This design was run with modified .lib files in place of the original ASAP7 PDK's. Gate delays, capacitances and power were changed (see the excerpt below), so these are not the results of the original ASAP7. The PDK's .lef, .gds and wire RC files are unchanged.

## config.mk

```make
export PLATFORM = asap7
export DESIGN_NAME = led_matrix_driver
export DESIGN_NICKNAME = d
export VERILOG_FILES = /design/src/rtl/led_matrix_pkg.sv /design/src/rtl/led_matrix_driver_row_timer.sv /design/src/rtl/led_matrix_driver.sv
export SDC_FILE = /design/constraint.sdc
export NUM_CORES = 1
export LEC_CHECK = 0
export BUFFER_PORTS_ARGS = -buffer_cell BUFx3_ASAP7_75t_R
export CELL_PAD_IN_SITES_DETAIL_PLACEMENT = 0
export CELL_PAD_IN_SITES_GLOBAL_PLACEMENT = 1
export CORE_ASPECT_RATIO = 1.5
export CORE_MARGIN = 0.5
export CORE_UTILIZATION = 40
export CORNER = TC
export CTS_BUF_LIST = BUFx16f_ASAP7_75t_R
export DETAILED_ROUTE_END_ITERATION = 16
export GPL_TIMING_DRIVEN = 1
export PLACE_DENSITY_LB_ADDON = 0.1
export REMOVE_ABC_BUFFERS = 1
export SKIP_CTS_REPAIR_TIMING = 1
export SLEW_MARGIN = 20
export SYNTH_ARGS = -nofsm -noshare
export SYNTH_HDL_FRONTEND = slang
export SYNTH_SLANG_ARGS = --single-unit
export TC_NLDM_LIB_FILES = /design/modified/asap7sc7p5t_AO_RVT_TT_nldm_211120.lib /design/modified/asap7sc7p5t_INVBUF_RVT_TT_nldm_220122.lib /design/modified/asap7sc7p5t_OA_RVT_TT_nldm_211120.lib /design/modified/asap7sc7p5t_SIMPLE_RVT_TT_nldm_211120.lib /design/modified/asap7sc7p5t_SEQ_RVT_TT_nldm_220123.lib
export TNS_END_PERCENT = 30
```

## constraint.sdc

```tcl
# times in ps, capacitances in fF
create_clock -name clk -period 835 [get_ports clk]
set_clock_uncertainty 20 [all_clocks]
set_input_delay 41.75 -clock clk [delete_from_list [all_inputs] [get_ports clk]]
set_output_delay 41.75 -clock clk [all_outputs]
set_load 0.5 [all_outputs]
```

## src/rtl/led_matrix_pkg.sv

```systemverilog
// Shared types and default timing for the 4x4 LED matrix scan driver.
package led_matrix_pkg;

    localparam int unsigned NUM_ROWS   = 4;
    localparam int unsigned NUM_COLS   = 4;
    localparam int unsigned LED_W      = NUM_ROWS * NUM_COLS;
    localparam int unsigned ROW_W      = 2;
    localparam int unsigned IDX_W      = 4;
    localparam int unsigned NUM_SLICES = 8;
    localparam int unsigned SLICE_W    = 3;

    localparam int unsigned DEFAULT_BLANK_CYCLES = 12;
    localparam int unsigned DEFAULT_SLICE_CYCLES = 150;

    typedef enum logic [1:0] {
        OP_NOP = 2'd0,
        OP_SET = 2'd1,
        OP_CLR = 2'd2,
        OP_TOG = 2'd3
    } wr_op_e;

    typedef enum logic {
        ST_BLANK  = 1'b0,
        ST_ACTIVE = 1'b1
    } scan_state_e;

endpackage

```

## src/rtl/led_matrix_driver_row_timer.sv

```systemverilog
// Scan timing: blanking/active phase, brightness slice and row counters.
module led_row_timer
    import led_matrix_pkg::*;
#(
    parameter int unsigned BLANK_CYCLES = DEFAULT_BLANK_CYCLES,
    parameter int unsigned SLICE_CYCLES = DEFAULT_SLICE_CYCLES
) (
    input  logic               clk,
    input  logic               rst,
    output scan_state_e        phase_o,
    output logic [ROW_W-1:0]   row_o,
    output logic [SLICE_W-1:0] slice_idx_o,
    output logic               frame_tick_o
);

    localparam int unsigned MAX_CYC = (BLANK_CYCLES > SLICE_CYCLES) ? BLANK_CYCLES : SLICE_CYCLES;
    localparam int unsigned CNT_W   = (MAX_CYC > 1) ? $clog2(MAX_CYC) : 1;

    localparam logic [CNT_W-1:0]   BLANK_LAST     = CNT_W'(BLANK_CYCLES - 1);
    localparam logic [CNT_W-1:0]   SLICE_LAST     = CNT_W'(SLICE_CYCLES - 1);
    localparam logic [SLICE_W-1:0] SLICE_IDX_LAST = SLICE_W'(NUM_SLICES - 1);
    localparam logic [ROW_W-1:0]   ROW_LAST       = ROW_W'(NUM_ROWS - 1);

    scan_state_e        state_q;
    logic [ROW_W-1:0]   row_q;
    logic [SLICE_W-1:0] slice_q;
    logic [CNT_W-1:0]   cyc_q;
    logic               frame_tick_q;

    // frame_tick_q marks the first blanking cycle of row 0, including right after reset
    always_ff @(posedge clk) begin
        if (rst) begin
            state_q      <= ST_BLANK;
            row_q        <= '0;
            slice_q      <= '0;
            cyc_q        <= '0;
            frame_tick_q <= 1'b1;
        end else begin
            frame_tick_q <= 1'b0;
            case (state_q)
                ST_BLANK: begin
                    if (cyc_q == BLANK_LAST) begin
                        state_q <= ST_ACTIVE;
                        cyc_q   <= '0;
                    end else begin
                        cyc_q <= cyc_q + CNT_W'(1);
                    end
                end
                ST_ACTIVE: begin
                    if (cyc_q == SLICE_LAST) begin
                        cyc_q <= '0;
                        if (slice_q == SLICE_IDX_LAST) begin
                            state_q      <= ST_BLANK;
                            slice_q      <= '0;
                            row_q        <= row_q + ROW_W'(1);
                            frame_tick_q <= (row_q == ROW_LAST);
                        end else begin
                            slice_q <= slice_q + SLICE_W'(1);
                        end
                    end else begin
                        cyc_q <= cyc_q + CNT_W'(1);
                    end
                end
            endcase
        end
    end

    assign phase_o      = state_q;
    assign row_o        = row_q;
    assign slice_idx_o  = slice_q;
    assign frame_tick_o = frame_tick_q;

endmodule

```

## src/rtl/led_matrix_driver.sv

```systemverilog
// 4x4 LED matrix driver: double-buffered pattern, row scan with PWM brightness and cursor overlay.
module led_matrix_driver
    import led_matrix_pkg::*;
#(
    parameter int unsigned BLANK_CYCLES = DEFAULT_BLANK_CYCLES,
    parameter int unsigned SLICE_CYCLES = DEFAULT_SLICE_CYCLES
) (
    input  logic                clk,
    input  logic                rst,
    input  logic                wr_en,
    input  logic [IDX_W-1:0]    wr_index,
    input  logic [1:0]          wr_op,
    input  logic                load_en,
    input  logic [LED_W-1:0]    load_data,
    input  logic                cursor_en,
    input  logic [IDX_W-1:0]    cursor_index,
    input  logic [SLICE_W-1:0]  brightness,
    output logic [NUM_ROWS-1:0] row_outputs,
    output logic [NUM_COLS-1:0] col_outputs,
    output logic [LED_W-1:0]    pattern,
    output logic                frame_start
);

    scan_state_e        phase;
    logic [ROW_W-1:0]   row_idx;
    logic [SLICE_W-1:0] slice_idx;
    logic               frame_tick;

    logic [LED_W-1:0]    working_q, working_d;
    logic [LED_W-1:0]    display_q;
    logic [SLICE_W-1:0]  bright_q;
    logic                cur_en_q;
    logic [IDX_W-1:0]    cur_idx_q;
    logic [NUM_ROWS-1:0] row_q, row_d;
    logic [NUM_COLS-1:0] col_q, col_d;
    logic                frame_start_q;
    logic [LED_W-1:0]    eff;

    led_row_timer #(
        .BLANK_CYCLES (BLANK_CYCLES),
        .SLICE_CYCLES (SLICE_CYCLES)
    ) u_timer (
        .clk          (clk),
        .rst          (rst),
        .phase_o      (phase),
        .row_o        (row_idx),
        .slice_idx_o  (slice_idx),
        .frame_tick_o (frame_tick)
    );

    // Working buffer update; a bulk load wins over a single-LED write
    always_comb begin
        working_d = working_q;
        if (load_en) begin
            working_d = load_data;
        end else if (wr_en) begin
            case (wr_op_e'(wr_op))
                OP_NOP: working_d = working_q;
                OP_SET: working_d[wr_index] = 1'b1;
                OP_CLR: working_d[wr_index] = 1'b0;
                OP_TOG: working_d[wr_index] = ~working_q[wr_index];
            endcase
        end
    end

    // Row/column drive from the display buffer and the frame's shadowed settings
    always_comb begin
        eff   = display_q ^ (cur_en_q ? (LED_W'(1) << cur_idx_q) : '0);
        row_d = '1;
        col_d = '0;
        if (phase == ST_ACTIVE) begin
            row_d[row_idx] = 1'b0;
            if (slice_idx <= bright_q) begin
                col_d = eff[{row_idx, 2'b00} +: NUM_COLS];
            end
        end
    end

    always_ff @(posedge clk) begin
        if (rst) begin
            working_q     <= '0;
            display_q     <= '0;
            bright_q      <= '0;
            cur_en_q      <= 1'b0;
            cur_idx_q     <= '0;
            row_q         <= '1;
            col_q         <= '0;
            frame_start_q <= 1'b0;
        end else begin
            working_q     <= working_d;
            row_q         <= row_d;
            col_q         <= col_d;
            frame_start_q <= frame_tick;
            // Latch takes the pre-edge working buffer, so a same-cycle write lands next frame
            if (frame_tick) begin
                display_q <= working_q;
                bright_q  <= brightness;
                cur_en_q  <= cursor_en;
                cur_idx_q <= cursor_index;
            end
        end
    end

    assign row_outputs = row_q;
    assign col_outputs = col_q;
    assign pattern     = working_q;
    assign frame_start = frame_start_q;

endmodule

```

## asap7_excerpts/config.mk

```make
# Excerpt of asap7/config.mk
# The design's config.mk overrides what is set with ?=.
export DONT_USE_CELLS          = *x1p*_ASAP7* *xp*_ASAP7*
export DONT_USE_CELLS          += SDF* ICG*
export MIN_ROUTING_LAYER       ?= M2
export MIN_CLK_ROUTING_LAYER   ?= M4
export MAX_ROUTING_LAYER       ?= M7
```

## asap7_excerpts/tech.lef

```lef
# Excerpt of asap7/lef/asap7_tech_1x_201209.lef
LAYER M1
  TYPE ROUTING ;
  DIRECTION VERTICAL ;
  PITCH 0.036 ;
  WIDTH 0.018 ;
END M1
LAYER M2
  TYPE ROUTING ;
  DIRECTION HORIZONTAL ;
  WIDTH 0.018 ;
  PITCH 0.045 0.036 ;
END M2
LAYER M3
  TYPE ROUTING ;
  DIRECTION VERTICAL ;
  PITCH 0.036 ;
  WIDTH 0.018 ;
END M3
LAYER M4
  TYPE ROUTING ;
  DIRECTION HORIZONTAL ;
  PITCH 0.048 ;
  WIDTH 0.024 ;
END M4
LAYER M5
  TYPE ROUTING ;
  DIRECTION VERTICAL ;
  PITCH 0.048 ;
  WIDTH 0.024 ;
END M5
LAYER M6
  TYPE ROUTING ;
  DIRECTION HORIZONTAL ;
  PITCH 0.064 ;
  WIDTH 0.032 ;
END M6
LAYER M7
  TYPE ROUTING ;
  DIRECTION VERTICAL ;
  PITCH 0.064 ;
  WIDTH 0.032 ;
  TYPE ROUTING ;
  DIRECTION VERTICAL ;
END M7
# Excerpt of asap7/lef/asap7sc7p5t_28_R_1x_220121a.lef
SITE asap7sc7p5t
  CLASS CORE ;
  SIZE 0.054 BY 0.270 ;
END asap7sc7p5t
```

## asap7_excerpts/setRC.tcl

```tcl
# Excerpt of asap7/setRC.tcl
# Resistance in kohm and capacitance in fF, per um of wire. Final timing uses extracted values instead.
set_layer_rc -layer M2 -resistance 4.62311E-02 -capacitance 1.84542E-01
set_layer_rc -layer M3 -resistance 3.63251E-02 -capacitance 1.53955E-01
set_layer_rc -layer M4 -resistance 2.03083E-02 -capacitance 1.89434E-01
set_layer_rc -layer M5 -resistance 1.93005E-02 -capacitance 1.71593E-01
set_layer_rc -layer M6 -resistance 1.18619E-02 -capacitance 1.76146E-01
set_layer_rc -layer M7 -resistance 1.25311E-02 -capacitance 1.47030E-01
set_wire_rc -signal -resistance 3.23151E-02 -capacitance 1.73323E-01
set_wire_rc -clock -resistance 5.13971E-02 -capacitance 1.44549E-01
```

## asap7_excerpts/modified/cells.lib

```liberty
/* Modified .lib (not the original ASAP7 values) */
/* Excerpt of the modified library that the flow read. Cells: for some kinds of gate, the type with
   the most instances after synthesis. Some cells of the worst setup path after layout are included.
   Delay tables are given for some arcs of that path, cut to the rows and columns near its slews and
   loads. Of an arc's conditions, only those that set its delay on the path are kept. Further tables
   are examples, with their first few index points only. Units and nominal conditions, the same in
   each file, are given once. Other cells, attributes and tables are omitted. */
/* /design/modified/asap7sc7p5t_AO_RVT_TT_nldm_211120.lib (modified) */
library (asap7sc7p5t_AO_RVT_TT_nldm_211120) {
  delay_model : table_lookup;
  capacitive_load_unit (1,ff);
  leakage_power_unit : "1pW";
  time_unit : "1ps";
  voltage_unit : "1V";
  input_threshold_pct_fall : 50;
  input_threshold_pct_rise : 50;
  nom_voltage : 0.7;
  output_threshold_pct_fall : 50;
  output_threshold_pct_rise : 50;
  slew_lower_threshold_pct_fall : 10;
  slew_lower_threshold_pct_rise : 10;
  slew_upper_threshold_pct_fall : 90;
  slew_upper_threshold_pct_rise : 90;
  lu_table_template (delay_template_7x7_x1) {
    variable_1 : input_net_transition;
    variable_2 : total_output_net_capacitance;
  }
  cell (AO21x1_ASAP7_75t_R) {
    area : 0.08748;
    leakage_power () {
      value : 115.266;
    }
    pin (Y) {
      direction : output;
      function : "(A1 * A2) + (B)";
    }
    pin (A1) {
      direction : input;
      capacitance : 0.417019;
    }
    pin (A2) {
      direction : input;
      capacitance : 0.427515;
    }
    pin (B) {
      direction : input;
      capacitance : 0.428053;
    }
  }
  cell (AOI211x1_ASAP7_75t_R) {
    area : 0.17496;
    pin (Y) {
      direction : output;
      function : "(!A1 * !B * !C) + (!A2 * !B * !C)";
      timing () {
        related_pin : "B";
        timing_sense : negative_unate;
        timing_type : combinational;
        when : "(!A1 * A2 * !C)";
        cell_rise (delay_template_7x7_x1) {
          index_1 ("10, 20");
          index_2 ("0.72, 1.44, 2.88");
          values ( \
            "11.0801, 14.4098, 20.9792", \
            "13.0205, 16.3873, 22.9565" \
          );
        }
      }
    }
    pin (A1) {
      direction : input;
      capacitance : 0.616014;
    }
    pin (A2) {
      direction : input;
      capacitance : 0.678794;
    }
    pin (B) {
      direction : input;
      capacitance : 0.660504;
    }
    pin (C) {
      direction : input;
      capacitance : 0.723143;
    }
  }
}
/* /design/modified/asap7sc7p5t_INVBUF_RVT_TT_nldm_220122.lib (modified) */
library (asap7sc7p5t_INVBUF_RVT_TT_nldm_211120) {
  lu_table_template (delay_template_7x7_x1) {
    variable_1 : input_net_transition;
    variable_2 : total_output_net_capacitance;
  }
  power_lut_template (power_template_7x7_x1) {
    variable_1 : input_transition_time;
    variable_2 : total_output_net_capacitance;
  }
  cell (BUFx2_ASAP7_75t_R) {
    area : 0.0729;
    leakage_power () {
      value : 160.983;
    }
    pin (Y) {
      direction : output;
      function : "A";
      timing () {
        related_pin : "A";
        timing_sense : positive_unate;
        timing_type : combinational;
        cell_rise (delay_template_7x7_x1) {
          index_1 ("5, 10, 20");
          index_2 ("1.44, 2.88, 5.76");
          values ( \
            "20.2241, 24.1837, 31.319", \
            "22.3471, 26.2235, 33.4895", \
            "26.2051, 30.1077, 37.2114" \
          );
        }
      }
      internal_power () {
        related_pin : "A";
        rise_power (power_template_7x7_x1) {
          index_1 ("5, 10, 20");
          index_2 ("1.44, 2.88");
          values ( \
            "0.119917, 0.125652", \
            "0.117402, 0.122661", \
            "0.112167, 0.115524" \
          );
        }
      }
    }
    pin (A) {
      direction : input;
      capacitance : 0.598392;
    }
  }
  cell (INVx1_ASAP7_75t_R) {
    area : 0.04374;
    leakage_power () {
      value : 47.5777;
    }
    pin (Y) {
      direction : output;
      function : "!A";
      timing () {
        related_pin : "A";
        timing_sense : negative_unate;
        timing_type : combinational;
        cell_rise (delay_template_7x7_x1) {
          index_1 ("5, 10, 20");
          index_2 ("0.72, 1.44, 2.88");
          values ( \
            "4.69686, 6.69205, 10.5913", \
            "5.91556, 7.89881, 11.7728", \
            "7.88338, 10.3826, 14.3919" \
          );
        }
      }
    }
    pin (A) {
      direction : input;
      capacitance : 0.495942;
    }
  }
}
/* /design/modified/asap7sc7p5t_OA_RVT_TT_nldm_211120.lib (modified) */
library (asap7sc7p5t_OA_RVT_TT_nldm_211120) {
  lu_table_template (delay_template_7x7_x1) {
    variable_1 : input_net_transition;
    variable_2 : total_output_net_capacitance;
  }
  cell (OA211x2_ASAP7_75t_R) {
    area : 0.11664;
    leakage_power () {
      value : 161.615;
    }
    pin (Y) {
      direction : output;
      function : "(A1 * B * C) + (A2 * B * C)";
      timing () {
        related_pin : "C";
        timing_sense : positive_unate;
        timing_type : combinational;
        when : "(A1 * A2 * B)";
        cell_fall (delay_template_7x7_x1) {
          index_1 ("20, 40, 80");
          index_2 ("1.44, 2.88");
          values ( \
            "54.7352, 60.0315", \
            "64.7062, 69.9947", \
            "83.3187, 88.6933" \
          );
        }
      }
    }
    pin (A1) {
      direction : input;
      capacitance : 0.380712;
    }
    pin (A2) {
      direction : input;
      capacitance : 0.403188;
    }
    pin (B) {
      direction : input;
      capacitance : 0.307173;
    }
    pin (C) {
      direction : input;
      capacitance : 0.315474;
    }
  }
}
/* /design/modified/asap7sc7p5t_SIMPLE_RVT_TT_nldm_211120.lib (modified) */
library (asap7sc7p5t_SIMPLE_RVT_TT_nldm_211120) {
  lu_table_template (delay_template_7x7_x1) {
    variable_1 : input_net_transition;
    variable_2 : total_output_net_capacitance;
  }
  power_lut_template (power_template_7x7_x1) {
    variable_1 : input_transition_time;
    variable_2 : total_output_net_capacitance;
  }
  cell (AND5x1_ASAP7_75t_R) {
    area : 0.11664;
    leakage_power () {
      value : 85.5495;
    }
    pin (Y) {
      direction : output;
      function : "(A * B * C * D * E)";
      timing () {
        related_pin : "C";
        timing_sense : positive_unate;
        timing_type : combinational;
        cell_rise (delay_template_7x7_x1) {
          index_1 ("40, 80");
          index_2 ("5.76, 11.52");
          values ( \
            "72.2664, 98.1798", \
            "79.1372, 105.241" \
          );
        }
      }
    }
    pin (A) {
      direction : input;
      capacitance : 0.474218;
    }
    pin (B) {
      direction : input;
      capacitance : 0.430249;
    }
    pin (C) {
      direction : input;
      capacitance : 0.429395;
    }
    pin (D) {
      direction : input;
      capacitance : 0.430719;
    }
    pin (E) {
      direction : input;
      capacitance : 0.464622;
    }
  }
  cell (MAJx2_ASAP7_75t_R) {
    area : 0.13122;
    leakage_power () {
      value : 161.246;
    }
    pin (Y) {
      direction : output;
      function : "(A * B) + (A * C) + (B * C)";
      timing () {
        related_pin : "A";
        timing_sense : positive_unate;
        timing_type : combinational;
        cell_rise (delay_template_7x7_x1) {
          index_1 ("5, 10, 20");
          index_2 ("1.44, 2.88, 5.76");
          values ( \
            "19.4078, 22.8516, 28.699", \
            "20.7289, 24.1659, 30.013", \
            "23.6259, 27.0494, 32.8958" \
          );
        }
      }
    }
    pin (A) {
      direction : input;
      capacitance : 0.681285;
    }
    pin (B) {
      direction : input;
      capacitance : 1.28559;
    }
    pin (C) {
      direction : input;
      capacitance : 1.09327;
    }
  }
  cell (NAND2x1_ASAP7_75t_R) {
    area : 0.08748;
    leakage_power () {
      value : 139.59;
    }
    pin (Y) {
      direction : output;
      function : "(!A) + (!B)";
      timing () {
        related_pin : "A";
        timing_sense : negative_unate;
        timing_type : combinational;
        cell_fall (delay_template_7x7_x1) {
          index_1 ("20, 40");
          index_2 ("0.72, 1.44, 2.88");
          values ( \
            "12.764, 15.7691, 21.1052", \
            "15.8669, 19.5709, 25.8085" \
          );
        }
      }
      internal_power () {
        related_pin : "B";
        rise_power (power_template_7x7_x1) {
          index_1 ("5, 10, 20");
          index_2 ("0.72, 1.44, 2.88");
          values ( \
            "0.131849, 0.137093, 0.141341", \
            "0.126662, 0.130771, 0.135524", \
            "0.12153, 0.124657, 0.129393" \
          );
        }
      }
    }
    pin (A) {
      direction : input;
      capacitance : 0.990183;
    }
    pin (B) {
      direction : input;
      capacitance : 0.990331;
    }
  }
  cell (NOR2x1_ASAP7_75t_R) {
    area : 0.08748;
    leakage_power () {
      value : 125.556;
    }
    pin (Y) {
      direction : output;
      function : "(!A * !B)";
      timing () {
        related_pin : "A";
        timing_sense : negative_unate;
        timing_type : combinational;
        cell_rise (delay_template_7x7_x1) {
          index_1 ("5, 10, 20");
          index_2 ("0.72, 1.44, 2.88");
          values ( \
            "11.965, 15.582, 22.7076", \
            "13.9035, 17.549, 24.7116", \
            "16.9811, 21.0377, 28.2387" \
          );
        }
      }
    }
    pin (A) {
      direction : input;
      capacitance : 1.13154;
    }
    pin (B) {
      direction : input;
      capacitance : 1.14941;
    }
  }
  cell (OR3x1_ASAP7_75t_R) {
    area : 0.08748;
    leakage_power () {
      value : 169.913;
    }
    pin (Y) {
      direction : output;
      function : "(A) + (B) + (C)";
    }
    pin (A) {
      direction : input;
      capacitance : 0.627;
    }
    pin (B) {
      direction : input;
      capacitance : 0.586246;
    }
    pin (C) {
      direction : input;
      capacitance : 0.586549;
    }
  }
  cell (OR4x1_ASAP7_75t_R) {
    area : 0.10206;
    pin (Y) {
      direction : output;
      function : "(A) + (B) + (C) + (D)";
      timing () {
        related_pin : "C";
        timing_sense : positive_unate;
        timing_type : combinational;
        cell_rise (delay_template_7x7_x1) {
          index_1 ("10, 20, 40");
          index_2 ("5.76, 11.52");
          values ( \
            "25.3098, 41.0262", \
            "27.5247, 43.2519", \
            "30.7417, 46.4863" \
          );
        }
      }
    }
    pin (A) {
      direction : input;
      capacitance : 0.631946;
    }
    pin (B) {
      direction : input;
      capacitance : 0.584966;
    }
    pin (C) {
      direction : input;
      capacitance : 0.580644;
    }
    pin (D) {
      direction : input;
      capacitance : 0.601266;
    }
  }
  cell (XNOR2x2_ASAP7_75t_R) {
    area : 0.16038;
    leakage_power () {
      value : 328.786;
    }
    pin (Y) {
      direction : output;
      function : "(A * B) + (!A * !B)";
      timing () {
        related_pin : "A";
        timing_sense : positive_unate;
        timing_type : combinational;
        when : "B";
        cell_rise (delay_template_7x7_x1) {
          index_1 ("5, 10");
          index_2 ("1.44, 2.88");
          values ( \
            "22.3441, 26.115", \
            "23.5222, 27.2926" \
          );
        }
      }
    }
    pin (A) {
      direction : input;
      capacitance : 0.81703;
    }
    pin (B) {
      direction : input;
      capacitance : 0.789892;
    }
  }
}
/* /design/modified/asap7sc7p5t_SEQ_RVT_TT_nldm_220123.lib (modified) */
library (asap7sc7p5t_SEQ_RVT_TT_nldm_220123) {
  lu_table_template (delay_template_7x7) {
    variable_1 : input_net_transition;
    variable_2 : total_output_net_capacitance;
  }
  power_lut_template (passive_power_template_7x1) {
    variable_1 : input_transition_time;
  }
  cell (DFFHQNx1_ASAP7_75t_R) {
    area : 0.2916;
    leakage_power () {
      value : 310.145;
    }
    pin (QN) {
      direction : output;
      function : "IQN";
      timing () {
        related_pin : "CLK";
        timing_sense : non_unate;
        timing_type : rising_edge;
        cell_rise (delay_template_7x7) {
          index_1 ("5, 10, 20, 40");
          index_2 ("2.88, 5.76");
          values ( \
            "44.7712, 54.7519", \
            "46.0709, 56.0502", \
            "48.5149, 58.4951", \
            "52.5715, 62.5484" \
          );
        }
      }
    }
    pin (CLK) {
      direction : input;
      capacitance : 0.479483;
      internal_power () {
        when : "(!D * !QN)";
        fall_power (passive_power_template_7x1) {
          index_1 ("5, 10");
          values ( \
            "0.355779, 0.353651" \
          );
        }
      }
    }
    pin (D) {
      direction : input;
      capacitance : 0.56441;
    }
    ff (IQN,IQNN) {
      clocked_on : "CLK";
      next_state : "!D";
    }
  }
}
```

(results with the modified .lib)
# --- The excerpt's cells in the synthesized netlist ---
synth_cell_usage:
  columns: ["cell", "n", "total_area_um2"]
  rows:
  - ["INVx1", 75, 3.280]
  - ["DFFHQNx1", 64, 18.662]
  - ["BUFx2", 62, 4.520]
  - ["NAND2x1", 60, 5.249]
  - ["OA211x2", 30, 3.499]
  - ["AND5x1", 28, 3.266]
  - ["AO21x1", 25, 2.187]
  - ["XNOR2x2", 16, 2.566]
  - ["OR3x1", 15, 1.312]
  - ["OR4x1", 12, 1.225]
  - ["NOR2x1", 9, 0.787]
  - ["AOI211x1", 2, 0.350]
  - ["MAJx2", 2, 0.262]
  - ["types not in the excerpt (17)", 136, 17.015]
  - ["total", 536, 64.181]

# --- Slew, load and delay along the final worst setup path ---
# With extracted wires. A load is pins plus wire; the timer also models wire resistance, so a delay can differ from the table's value at that load.
layout_launch:
  path_type: "reg-to-reg"
  launch_clock_arrival_ps: 57.5
layout_path_arcs:
  columns: ["cell", "arc", "edge_in_out", "wire_delay_in_ps", "input_slew_ps", "fanout", "load_cap_fF", "cell_delay_ps"]
  rows:
  - ["DFFHQNx1", "CLK -> QN", "rise -> rise", 0.0, 12.2, 4, 3.22, 47.7]
  - ["NAND2x1", "A -> Y", "rise -> fall", 0.3, 30.5, 1, 0.42, 13.0]
  - ["OA211x2", "C -> Y", "fall -> fall", 0.0, 21.2, 1, 0.70, 52.6]
  - ["AOI211x1", "B -> Y", "fall -> rise", 0.1, 17.3, 2, 1.33, 15.3]
  - ["OR4x1", "C -> Y", "rise -> rise", 0.1, 25.6, 16, 11.42, 42.8]
  - ["AND5x1", "C -> Y", "rise -> rise", 1.7, 75.6, 1, 1.21, 57.8]
  - ["OA31x2", "A3 -> Y", "rise -> rise", 0.2, 23.9, 1, 0.72, 37.2]
layout_capture:
  t_arrival_ps: 326.2
  t_required_ps: 861.1
  path_slack_ps: 534.8

(results with the modified .lib)
==> flow_metrics.tcl <==
set metrics [dict create \
    power.leakage_uw 0.0715 \
    maxSlewHeadroom 0.497 \
    peakVddDrop_uv 1560 \
    hold_viol 0 \
    fin_setup_tns_ps 0 \
    arrival_ps 326 \
    clk_pin_slew_ps 12 \
    ys_types 30 \
    setup_ws_ps 535 \
    fmax_mhz 3330 \
    diodes 0 \
    fp.dieW_um 11.3 \
    clkLatencyLatePin_ps 57 \
    cp_max_fo 16 \
    wirelength_um 1430 \
    cts-buffers-inserted 9 \
    viasPerCell 7.30 \
    seq_area_um2 18.7 \
    area_growth_pct 10.4 \
    syn_area_per_cell_um2 0.120 \
    grt_max_degree 50 \
    grt_util_all_layers 0.0969 \
    place_ws_ps 491 \
    worst-setup-path-type "flop to flop" \
    dieArea_um2 187 \
    grt_pass1_vias 4618 \
    nFillCells 860 \
    slew_violations 0 \
    power_uw 204 \
    worst_ep_required_time_ps 861 \
    multi_input_area_um2 37.0 \
    utilization 0.449 \
    clock_sinks 64 \
    status "completed" \
    grt_overflow 0 \
    rsz0062_at_grt "false" \
    cts-root-buf "BUFx16f" \
    htree_levels 3 \
    hp-class "input pin to flop" \
    synth_seq_cells 64 \
    vias 4806 \
    nets 573 \
    drive_gt1_frac 0.333 \
    antenna_left 0 \
    fin_crit_sh 0.359 \
    critPathLaunchType "flop" \
    syn_inst 536 \
    hpwl_um 1020 \
    ys_seq_area_frac 0.291 \
    worstMarginPinSlew_ps 161 \
    fin_crit_ps 300 \
    grt_pass1_wl_um 2240 \
    fp-row-count 57 \
    drt-pass1-iter-count 3 \
    drc 0 \
    port_buffers 58 \
    setup-violations-final 0 \
    die_h_um 16.5 \
    routabilityCongestion 0.494 \
    maxCapViolCount 0 \
    start_util 0.406 \
    syn-cell-area_um2 64.2 \
    ys_warn_count 1 \
    final_cell_area_um2 70.9 \
    core_area_um2 158 \
    crit_path_end_kind "flop" \
    ios 59 \
    placed_cell_area_um2 67.5 \
    drt_iter0_drc 137 \
    cts_tree "done" \
    powerDensity_nw_per_um2 2870 \
    clockBufferDepth 2 \
    wl_per_cell_um 2.17 \
]
[cells in the mapped netlist]
master,n,share of area
NOR2x1,9,0.012
OA211x2,30,0.055
OAI21x1,3,0.0055
OR4x2,1,0.0018
AND5x1,28,0.051
BUFx3,2,0.0027
OA21x2,3,0.0048
MAJx2,2,0.0041
AND4x1,17,0.027
AND2x2,24,0.033
OR4x1,12,0.019
OR2x2,5,0.0068
XOR2x2,5,0.012
BUFx6f,3,0.0068
AO21x1,25,0.034
NAND2x1,60,0.082
AOI211x1,2,0.0055
OR3x1,15,0.020
DFFHQNx1,64,0.29
INVx1,75,0.051
OA31x2,16,0.055
AO32x1,16,0.029
AND3x1,17,0.023
OR5x1,2,0.0036
AO211x2,4,0.015
AO221x1,16,0.036
AO33x2,1,0.0023
BUFx2,62,0.070
XNOR2x2,16,0.040
INVx2,1,0.00091
[cell type report]
cell class | count | share of cell area
sequential | 64 | 0.263
timing repair buffer | 59 | 0.0728
clock inverter | 7 | 0.00617
inverter | 76 | 0.0471
tap | 114 | 0.0469
clock buffer | 9 | 0.0407
multi-input combinational | 329 | 0.523
[power breakdown]
group | internal (µW) | switching, µW | total [µW]
Combinational | 20.5 | 22.1 | 42.7
Clock | 52.2 | 42.4 | 94.6
Sequential | 60.4 | 5.77 | 66.2
[critical path, cell delays in order, from the launching register on]
cell and delay (ps):
DFFHQNx1 48, NAND2x1 13, OA211x2 53, AOI211x1 15, OR4x1 43, AND5x1 58
OA31x2 37
[sequential cells by signal, summed over array words and instances, names as in the netlist, 2 cells and up]
| name | cells |
|---|---|
| row_outputs | 4 |
| display_q | 16 |
| bright_q | 3 |
| u_timer.cyc_q | 8 |
| pattern | 16 |
| u_timer.slice_idx_o | 3 |
| cur_idx_q | 4 |
| u_timer.row_o | 2 |
| col_outputs | 4 |
[final timing paths]
path | from | end | slack (ps) | cells after the start
worst max register to register | pattern[7] | pattern[4] | 535 | 6
worst min register to register | u_timer.row_o[1] | u_timer.frame_tick_o | 39 | 1
worst max-delay path | pattern[7] | pattern[4] | 535 | 6
worst min-delay path | brightness[2] | bright_q[2] | 10 | 2
[placed cells by master, fill, tap and decap left out]
cell type,n
AND2x2,24
AND3x1,17
AND4x1,17
AND5x1,28
AO211x2,4
AO21x1,25
AO221x1,16
AO32x1,16
AO33x2,1
AOI211x1,2
BUFx16f,9
BUFx3,59
DFFHQNx1,64
INVx1,77
INVx2,3
INVx3,2
INVx4,1
MAJx2,2
NAND2x1,60
NOR2x1,9
OA211x2,30
OA21x2,3
OA31x2,16
OAI21x1,3
OR2x2,5
OR3x1,15
OR4x1,12
OR4x2,1
OR5x1,2
XNOR2x2,16
XOR2x2,5
[cell families (layout without fill, tap and decap cells)]
family,after synthesis,after routing,share of synthesized area
adder cells (fa/ha/maj),2,2,0.00409
AND/OR/NAND/NOR,190,190,0.280
buffers and inverters,143,151,0.132
flip-flops,64,64,0.291
AO/OA/AOI/OAI,116,116,0.241
XOR/XNOR,21,21,0.0525
[metal layers]
metal / GRT usage / wire length [µm]
M6: 0 / 0
M4: 0.0165 / 87
M2: 0.191 / 491
M3: 0.231 / 815
M7: 0 / 0
M5: 0.0228 / 36
[metrics by stage]
| stage | instances | hold slack (ps) |
|---|---|---|
| 4_1_cts | 658 | 8.33 |
| 5_1_grt | 658 | 8.19 |
| 2_1_floorplan | 469 | 21.2 |
| 6_report | 658 | 9.91 |
| 3_5_place_dp | 642 | 38.4 |
| 3_3_place_gp | 642 | 39.3 |
Note: power is estimated with default switching activity, not from simulation.
